===== config.mk =====
export PLATFORM = asap7
export DESIGN_NAME = microseq_stack
export DESIGN_NICKNAME = d
export VERILOG_FILES = /design/src/rtl/microseq_pkg.sv /design/src/rtl/microseq_lifo.sv /design/src/rtl/microseq_stack.sv
export SDC_FILE = /design/constraint.sdc
export NUM_CORES = 1
export LEC_CHECK = 0
export ABC_AREA = 0
export BUFFER_PORTS_ARGS = -buffer_cell BUFx2_ASAP7_75t_R
export CAP_MARGIN = 20
export CORE_MARGIN = 2.5
export CORE_UTILIZATION = 61
export CORNER = BC
export CTS_BUF_LIST = BUFx8_ASAP7_75t_R
export DETAILED_ROUTE_END_ITERATION = 6
export MAX_ROUTING_LAYER = M5
export PLACE_DENSITY = 0.86
export SLEW_MARGIN = 20
export SYNTH_ARGS = -nofsm -noshare
export SYNTH_HDL_FRONTEND = slang
export SYNTH_HIERARCHICAL = 1
export SYNTH_MINIMUM_KEEP_SIZE = 0
export SYNTH_SLANG_ARGS = --single-unit

===== constraint.sdc =====
# times in ps, capacitances in fF
create_clock -name clk -period 805 [get_ports clk]
set_input_delay 80.5 -clock clk [delete_from_list [all_inputs] [get_ports clk]]
set_output_delay 80.5 -clock clk [all_outputs]
set_load 0.5 [all_outputs]

===== src/rtl/microseq_pkg.sv =====
// rtl/microseq_pkg.sv - microsequencer op encodings, microword field layout helpers, clog2
package microseq_pkg;

  // Sequencing op encodings (microword op field, 4 bits)
  localparam logic [3:0] OP_DISPATCH = 4'd0;
  localparam logic [3:0] OP_FETCH    = 4'd1;
  localparam logic [3:0] OP_JUMP     = 4'd2;
  localparam logic [3:0] OP_NEXT     = 4'd3;
  localparam logic [3:0] OP_BRANCH   = 4'd4;
  localparam logic [3:0] OP_WAIT     = 4'd5;
  localparam logic [3:0] OP_CALL     = 4'd6;
  localparam logic [3:0] OP_RETURN   = 4'd7;
  localparam logic [3:0] OP_CCALL    = 4'd8;
  localparam logic [3:0] OP_CRETURN  = 4'd9;

  // Ceiling log2; clog2(1) = 0.
  function automatic int clog2(input int value);
    int r;
    r = 0;
    for (int i = 0; i < 31; i++) begin
      if ((1 << i) < value) r = i + 1;
    end
    return r;
  endfunction

  // Condition-select field is never narrower than one bit.
  function automatic int csel_w(input int ncond);
    return (clog2(ncond) < 1) ? 1 : clog2(ncond);
  endfunction

  // Microword layout, MSB->LSB: op[3:0], inv, csel, ctrl, target
  function automatic int word_w(input int addr_w, input int ctrl_w, input int ncond);
    return 5 + csel_w(ncond) + ctrl_w + addr_w;
  endfunction

  function automatic int ctrl_lo(input int addr_w);
    return addr_w;
  endfunction

  function automatic int csel_lo(input int addr_w, input int ctrl_w);
    return addr_w + ctrl_w;
  endfunction

  function automatic int inv_bit(input int addr_w, input int ctrl_w, input int ncond);
    return addr_w + ctrl_w + csel_w(ncond);
  endfunction

  function automatic int op_lo(input int addr_w, input int ctrl_w, input int ncond);
    return inv_bit(addr_w, ctrl_w, ncond) + 1;
  endfunction

endpackage


===== src/rtl/microseq_lifo.sv =====
// rtl/microseq_lifo.sv - return-address LIFO, DEPTH x WIDTH
// Ports:
//   clk, reset       rising-edge clock, asynchronous active-low reset (clears count only)
//   push, pop        push_data onto / remove top entry (push ignored when full, pop when empty)
//   push_data        value to push
//   top              current top entry (0 when empty)
//   count            number of valid entries
//   full, empty      occupancy flags
module microseq_lifo
  import microseq_pkg::*;
#(
  parameter int DEPTH = 4,
  parameter int WIDTH = 7,
  localparam int CNT_W = clog2(DEPTH + 1)
) (
  input  logic             clk,
  input  logic             reset,
  input  logic             push,
  input  logic             pop,
  input  logic [WIDTH-1:0] push_data,
  output logic [WIDTH-1:0] top,
  output logic [CNT_W-1:0] count,
  output logic             full,
  output logic             empty
);

  logic [WIDTH-1:0] mem [DEPTH];

  assign full  = (count == CNT_W'(DEPTH));
  assign empty = (count == '0);

  // Entry storage needs no reset: entries above count are never read.
  always_ff @(posedge clk) begin
    for (int i = 0; i < DEPTH; i++) begin
      if (push && !full && (count == CNT_W'(i))) mem[i] <= push_data;
    end
  end

  always_comb begin
    top = '0;
    for (int i = 0; i < DEPTH; i++) begin
      if (count == CNT_W'(i + 1)) top = mem[i];
    end
  end

  always_ff @(posedge clk or negedge reset) begin
    if (!reset) begin
      count <= '0;
    end else if (push && !full) begin
      count <= count + CNT_W'(1);
    end else if (pop && !empty) begin
      count <= count - CNT_W'(1);
    end
  end

endmodule


===== src/rtl/microseq_stack.sv =====
// rtl/microseq_stack.sv - microprogram sequencer with call/return stack and wait states
// Ports:
//   clk, reset       rising-edge clock, asynchronous active-low reset
//   ustore_addr      microstore read address (combinational)
//   uword_in         microword read at ustore_addr, same cycle
//   dispatch_addr    decoder entry address for the current instruction
//   cond             status inputs (bit 0 = MOC, bit 1 = Cond)
//   ctrl             control lines from the control register
//   curr_state       address of the microword held in the control register
//   sp               return-stack occupancy
//   err              sticky overflow / underflow / illegal-op flag
module microseq_stack
  import microseq_pkg::*;
#(
  parameter int ADDR_W      = 7,
  parameter int CTRL_W      = 20,
  parameter int NCOND       = 4,
  parameter int STACK_DEPTH = 4,
  parameter int FETCH_ADDR  = 1,
  localparam int CSEL_W = csel_w(NCOND),
  localparam int WORD_W = word_w(ADDR_W, CTRL_W, NCOND),
  localparam int SP_W   = clog2(STACK_DEPTH + 1)
) (
  input  logic              clk,
  input  logic              reset,
  output logic [ADDR_W-1:0] ustore_addr,
  input  logic [WORD_W-1:0] uword_in,
  input  logic [ADDR_W-1:0] dispatch_addr,
  input  logic [NCOND-1:0]  cond,
  output logic [CTRL_W-1:0] ctrl,
  output logic [ADDR_W-1:0] curr_state,
  output logic [SP_W-1:0]   sp,
  output logic              err
);

  localparam int CTRL_LO = ctrl_lo(ADDR_W);
  localparam int CSEL_LO = csel_lo(ADDR_W, CTRL_W);
  localparam int INV_BIT = inv_bit(ADDR_W, CTRL_W, NCOND);
  localparam int OP_LO   = op_lo(ADDR_W, CTRL_W, NCOND);
  localparam logic [ADDR_W-1:0] FETCH_A = ADDR_W'(FETCH_ADDR);

  logic [WORD_W-1:0] ureg;
  logic              boot;

  logic [3:0]        op;
  logic              inv;
  logic [CSEL_W-1:0] csel;
  logic [ADDR_W-1:0] target;
  logic [ADDR_W-1:0] inc;
  logic              cond_bit;
  logic              sts;

  logic [ADDR_W-1:0] nxt;
  logic              call_req;
  logic              ret_req;
  logic              do_push;
  logic              do_pop;
  logic              set_err;

  logic [ADDR_W-1:0] stk_top;
  logic              stk_full;
  logic              stk_empty;

  assign op     = ureg[OP_LO +: 4];
  assign inv    = ureg[INV_BIT];
  assign csel   = ureg[CSEL_LO +: CSEL_W];
  assign ctrl   = ureg[CTRL_LO +: CTRL_W];
  assign target = ureg[0 +: ADDR_W];
  assign inc    = curr_state + ADDR_W'(1);

  // Selects beyond the last status input read as 0.
  always_comb begin
    cond_bit = 1'b0;
    for (int i = 0; i < NCOND; i++) begin
      if (csel == CSEL_W'(i)) cond_bit = cond[i];
    end
  end

  assign sts = cond_bit ^ inv;

  always_comb begin
    nxt      = inc;
    call_req = 1'b0;
    ret_req  = 1'b0;
    do_push  = 1'b0;
    do_pop   = 1'b0;
    set_err  = 1'b0;
    case (op)
      OP_DISPATCH: nxt = dispatch_addr;
      OP_FETCH:    nxt = FETCH_A;
      OP_JUMP:     nxt = target;
      OP_NEXT:     nxt = inc;
      OP_BRANCH:   nxt = sts ? target : inc;
      OP_WAIT:     nxt = sts ? inc : curr_state;
      OP_CALL:     call_req = 1'b1;
      OP_RETURN:   ret_req = 1'b1;
      OP_CCALL:    call_req = sts;
      OP_CRETURN:  ret_req = sts;
      default:     set_err = 1'b1;
    endcase

    // Overflow drops the return address but still takes the call.
    if (call_req) begin
      nxt = target;
      if (stk_full) set_err = 1'b1;
      else          do_push = 1'b1;
    end

    // Underflow restarts at the fetch entry.
    if (ret_req) begin
      if (stk_empty) begin
        nxt     = FETCH_A;
        set_err = 1'b1;
      end else begin
        nxt    = stk_top;
        do_pop = 1'b1;
      end
    end
  end

  assign ustore_addr = boot ? '0 : nxt;

  microseq_lifo #(
    .DEPTH (STACK_DEPTH),
    .WIDTH (ADDR_W)
  ) u_lifo (
    .clk       (clk),
    .reset     (reset),
    .push      (do_push & ~boot),
    .pop       (do_pop & ~boot),
    .push_data (inc),
    .top       (stk_top),
    .count     (sp),
    .full      (stk_full),
    .empty     (stk_empty)
  );

  // boot marks the first cycle after reset release, when the control
  // register still holds the cleared word rather than a fetched one.
  always_ff @(posedge clk or negedge reset) begin
    if (!reset) begin
      boot       <= 1'b1;
      ureg       <= '0;
      curr_state <= '0;
      err        <= 1'b0;
    end else begin
      boot       <= 1'b0;
      ureg       <= uword_in;
      curr_state <= ustore_addr;
      err        <= err | (set_err & ~boot);
    end
  end

endmodule


==> flow_summary.toml, run 1 <==
[status]
outcome = "finished, final reports clean"

[worst_setup_path]
critPathCapture = "ustore_addr[0]"
critPathCaptureType = "output port"
path_cells = "INVx2 -> NAND2x1 -> OA22x2 -> OAI22x1 -> OR3x1 -> OA211x2 -> BUFx2"
path_max_fanout = 18
cp_slowest_cell = "DFFASRHQNx1"
ff2ff_path_depth = 9
path_delay_family = "flip-flops"
cp.depth = 7
slowest_delay_ps = 84
critical_path.startpoint = "u_lifo/count[0]$_DFFE_PN0P_"
startpoint_type = "register"
critPathBufInv = 2
crit_arrival_ps = 292
criticalPathCategory = "register to output port"
required_ps = 725
rr_startpoint = "u_lifo/count[1]$_DFFE_PN0P_"
reg2reg_slack_ps = 476
r2r_end = "u_lifo/mem[3][4]$_DFFE_PP_"

[logic_synthesis]
yosys-top-cells-area = "DFFASRHQNx1 34%, DFFHQNx1 16%, AO21x1 6.5%"
async_flop_share_pct = 62.2
synth_top_area_cell = "DFFASRHQNx1"
synth.distinct_cells = 41
yosysWarnings = 33
ys_ff_latch = 74
synthCells = 362
synth-seq-area-share_pct = 49.8
synth.top_cell.area_share_pct = 33.9
synthFlopType = "DFFASRHQNx1"
netlist_area_um2 = 51.5
avgSynthCellArea_um2 = 0.142

[timing]
min_period_ps = 372
rsz0062_at_grt = "no"
hold_viol_final = 0
finalSetupViolCount = 0
finalMaxSlewViolations = 0
timing.final.ws_setup_ps = 433
tns_ps = 0
fin_crit_sh_pct = 46.3
relSlewSlack_pct = 51.0
max_freq_mhz = 2690
skew_ps = 2.54
worstMarginPinSlew_ps = 157

[die]
die_h_um = 14.2
die_area_um2 = 201
start_util_pct = 63.3
rows = 33
placeableCoreArea_um2 = 81.3
die_width_um = 14.2
io_pins = 85

[finish]
final_cell_mix = "84 x BUFx2, 50 x INVx1, 46 x DFFASRHQNx1, 46 x TIEHIx1, 38 x AO21x1"
n_fill_cell = 384
seq_area_um2 = 25.6
nets = 514
mostFrequentLayoutCell = "BUFx2"
area_delta_synth_final_pct = 17.6
multi_input_area_um2 = 20.3
antenna_cells = 0
drive_gt1_share_pct = 37.3

[worst_hold_path]
hold_path_class = "input pin to register"

[drt]
wl_per_cell_um = 1.97
via_per_inst = 6.57
drcViolationCount = 0
drt_iter0_markers = 89
wl_m2_um = 309
m4_length_um = 167
wl_m3_um = 500
drtAntennaViolNets = 0
vias = 3534
wirelength_mm = 1.06
dr.pass1.iters = 4

[global_routing]
grt_usage_pct = 8.48
grt_max_degree = 47
grt.overflow.total = 0
grt_pass1_wl_mm = 1.64
grt_pass1_vias = 3372

[clocking]
cts_root_buf = "BUFx8"
numCtsBuffers = 9
cts_resized = 0
cts_tree = "done"
hold_buffers = 0
cts.sinks = 74
ctsHtreeMaxLevel = 3
cts_setup_buffers = 0
clock_latency_ps = 41
cts.path.max_buffers = 2
path_clk_slew_ps = 13

[place]
routabilityCongestion = 0.612
port_buffers = 84
dp_slack_ps = 436
hpwl_um = 826

[power_and_ir_drop]
p_leak_nw = 31.3
ir_drop_mv = 2.65
p_per_area_mw_per_mm2 = 7930

[job]
cap_violations = 0
## cells by family (layout without fill, tap and decap cells)
group	Yosys count	in the layout	share of synthesized area, %
xor+xnor	5	5	1.56
compound gates	100	100	20.8
simple gates	94	94	17.0
other cells	3	47	0.255
buf+inv	86	152	10.6
flops	74	74	49.8
## flip-flops by register name, summed over array words and instances, names as in the netlist
signal / flops
ureg: 34
u_lifo/mem: 28
curr_state: 7
u_lifo/count: 3
boot: 1
err: 1
## synthesized netlist by cell type (2+ instances only)
master	n
AO21x2	6
OR2x2	5
DFFHQNx1	28
AO21x1	38
BUFx3	4
DFFASRHQNx1	46
OA211x2	10
TIEHIx1	2
NAND2x1	16
AO221x1	3
BUFx6f	6
OA21x2	20
AND3x1	13
OAI21x1	3
INVx1	49
OAI22x1	6
AND4x1	2
AO32x1	6
OR4x1	6
OR3x1	5
OA22x2	5
XNOR2x2	4
AND2x2	13
BUFx2	23
NOR2x1	25
AND4x2	3
## routing by layer
layer | up-vias | part of all wire [%] | global-route usage (%)
M7 | - | 0 | -
M6 | 0 | 0 | -
M5 | 0 | 7.6 | 3.22
M4 | 68 | 16 | 4.49
M3 | 290 | 47 | 12.9
M2 | 1822 | 29 | 11.4
M1 | 1354 | - | -
## layout make-up
type	count	share of cell area (%)
Tap cell	66	3.18
Tie cell	47	3.40
Timing Repair Buffer	84	10.1
Inverter	52	4.00
Clock inverter	7	0.867
Sequential cell	74	42.3
Multi-Input combinational cell	199	33.5
Clock buffer	9	2.60
## how the worst min path moves through the flow
stage                  start                  to  slack, ps  cells past startpoint
6_report         uword_in[5]   ureg[5]$_DFF_PN0_         37                      1
3_3_place_gp   err$_DFF_PN0_       err$_DFF_PN0_         37                      1
3_5_place_dp   err$_DFF_PN0_       err$_DFF_PN0_         38                      1
5_1_grt         uword_in[10]  ureg[10]$_DFF_PN0_         35                      1
4_1_cts         uword_in[27]  ureg[27]$_DFF_PN0_         37                      1
2_1_floorplan  err$_DFF_PN0_       err$_DFF_PN0_         36                      1
## where the power goes
group          internal [mW]  total, mW  switching [mW]  leakage [nW]
Clock                 0.0547      0.109          0.0538          1.73
Combinational         0.0936      0.157          0.0635          20.2
Sequential             0.178      0.214          0.0356          9.35
## per-stage QoR
step                total power, mW  instances  hold slack, ps  util, %  instance area, µm²
finish                        0.480        538            37.4     74.4                60.5
detailed placement            0.374        522            38.0     71.8                58.4
CTS                           0.481        538            37.2     74.4                60.5
global route                  0.494        538            35.4     74.4                60.5
floorplan                     0.353        406            35.9        -                53.4
global placement              0.372        522            37.1     71.8                58.4
No activity file was read; power rests on OpenSTA's default activity.
==> run 2: changes to the inputs <==
CORE_UTILIZATION = 51   (was 61)
PLACE_DENSITY = 0.77   (was 0.86)
clock period = 315 ps   (was 805 ps; I/O delays follow)
==> flow_summary.toml, run 2 (synthesis results as in run 1) <==
[status]
outcome = "finished, final reports clean"

[die]
placeableCoreArea_um2 = 97.1
io_pins = 85
start_util_pct = 53.0
die_area_um2 = 226
die_h_um = 15.0
rows = 36
die_width_um = 15.0

[drt]
m4_length_um = 191
wirelength_mm = 1.16
vias = 3797
drt_iter0_markers = 116
drcViolationCount = 0
wl_m3_um = 568
drtAntennaViolNets = 0
wl_m2_um = 342
wl_per_cell_um = 1.94
via_per_inst = 6.32
dr.pass1.iters = 4

[worst_hold_path]
hold_end = "ureg[6]$_DFF_PN0_"
hold_path_class = "input pin to register"
hold_depth = 2
hp-start = "uword_in[6]"

[finish]
instances_no_fill = 601
nets = 571
mostFrequentLayoutCell = "BUFx2"
largest_register_ffs = 34
final_cell_mix = "132 x BUFx2, 50 x INVx1, 46 x DFFASRHQNx1, 46 x TIEHIx1, 38 x AO21x1"
regMostFlops = "ureg"
drive_gt1_share_pct = 44.4
area_delta_synth_final_pct = 26.4
antenna_cells = 0
reg_top3 = "ureg (34), u_lifo/mem (28), curr_state (7)"

[place]
post-place-cells = 534
routabilityCongestion = 0.603
hpwl_um = 861
port_buffers = 84

[power_and_ir_drop]
p_leak_nw = 34.4
power_frac_clock_pct = 22.4
p_seq_share_pct = 41.6
swShare_pct = 32.0
ir_drop_mv = 7.33
power.switching_mw = 0.399
p_per_area_mw_per_mm2 = 19200
comb_power_share_pct = 36.0
p_int_mw = 0.848

[worst_setup_path]
r2r_end = "u_lifo/mem[3][6]$_DFFE_PP_"
path_max_fanout = 11
crit_arrival_ps = 277
rr_startpoint = "ureg[27]$_DFF_PN0_"
required_ps = 284
critPathCaptureType = "output port"
ff2ff_path_depth = 11
reg2reg_slack_ps = 21
criticalPathCategory = "register to output port"
startpoint_type = "register"

[timing]
min_period_ps = 308
skew_ps = 2.49
relSlewSlack_pct = 50.0
finalMaxSlewViolations = 0
max_freq_mhz = 3250
fin_crit_sh_pct = 97.8
worstMarginPinSlew_ps = 160
hold_viol_final = 0
finalSetupViolCount = 0
tns_ps = 0

[clocking]
ctsHtreeMaxLevel = 3
path_clk_slew_ps = 13
cts_root_buf = "BUFx8"
cts.sinks = 74
cts.path.max_buffers = 2
numCtsBuffers = 9
cts_tree = "done"
clock_latency_ps = 41

[global_routing]
grt.overflow.total = 0
grt_usage_pct = 7.86
grt_pass1_vias = 3613
grt_max_degree = 47
grt_pass1_wl_mm = 1.76

[job]
cap_violations = 0
==> run 2: cell types whose count changed in the layout (fill, tap and decap cells not counted) <==
cell,delta
AND4x2,+1
NAND2x1,-1
BUFx2,+48
INVx3,+1
NAND2x2,+1
INVx5,+1
BUFx3,+8
AND4x1,-1
INVx4,-2
OA21x2,+1
==> run 2: what timing repair did <==
action | CTS | global route
setup buffers | 0 | 2
endpoints found under the setup margin | 0 | 2
resized for setup | 0 | 2
endpoints found under the hold margin | 34 | 12
hold buffers | 36 | 12
==> run 2: power groups by stage <==
stage	clock (mW)	combinational (mW)	sequential (mW)
after floorplan	0	0.383	0.520
after global routing	0.290	0.471	0.524
after detailed placement	0	0.432	0.528
final	0.279	0.449	0.519
after CTS	0.280	0.444	0.519
after global placement	0	0.429	0.526
==> run 2: worst max path at each step <==
stage | slack (ps) | from | end
after CTS | 6 | ureg[27]$_DFF_PN0_ | ustore_addr[0]
after detailed placement | 18 | ureg[27]$_DFF_PN0_ | u_lifo/mem[3][4]$_DFFE_PP_
final | 7 | ureg[27]$_DFF_PN0_ | ustore_addr[0]
after global placement | 23 | ureg[27]$_DFF_PN0_ | u_lifo/mem[3][6]$_DFFE_PP_
after global routing | -0.4 | ureg[27]$_DFF_PN0_ | ustore_addr[0]
after floorplan | 1 | ureg[27]$_DFF_PN0_ | u_lifo/mem[3][3]$_DFFE_PP_
==> run 2: final cells by class <==
type	count	area, µm²
fill	511	32.0
sequential	74	25.6
multi-input combinational	200	20.5
timing repair buffer	140	10.3
inverter	52	2.42
tap	72	2.10
tie	47	2.06
clock buffer	9	1.57
clock inverter	7	0.525
==> run 2: metal layers <==
| metal | vias up | share of wire, % | global-route usage (%) |
|---|---|---|---|
| M1 | 1470 | - | - |
| M2 | 1977 | 29 | 10.8 |
| M3 | 297 | 49 | 12.2 |
| M4 | 53 | 16 | 4.45 |
| M5 | 0 | 5.2 | 2.23 |
| M6 | 0 | 0 | - |
| M7 | - | 0 | - |
==> run 2: worst max-delay path: stages (launching register included) <==
cell and delay [ps]:
DFFASRHQNx1 51, NAND2x1 8, OA211x2 33, OR3x2 31, AND2x4 22, OA21x2 24
OR3x1 21, OA211x2 27, BUFx2 15
==> run 2: metrics by stage <==
stage / utilization (%) / setup slack (ps) / area (µm²) / total power, mW / hold WS, ps
6_report: 67.0 / 6.99 / 65.1 / 1.25 / 0.699
5_1_grt: 67.0 / -0.448 / 65.1 / 1.29 / -0.301
3_3_place_gp: 60.9 / 22.9 / 59.1 / 0.955 / 32.6
2_1_floorplan: - / 1.09 / 53.4 / 0.903 / 5.71
3_5_place_dp: 60.9 / 17.7 / 59.1 / 0.960 / 32.7
4_1_cts: 65.7 / 6.02 / 63.8 / 1.24 / 0.175
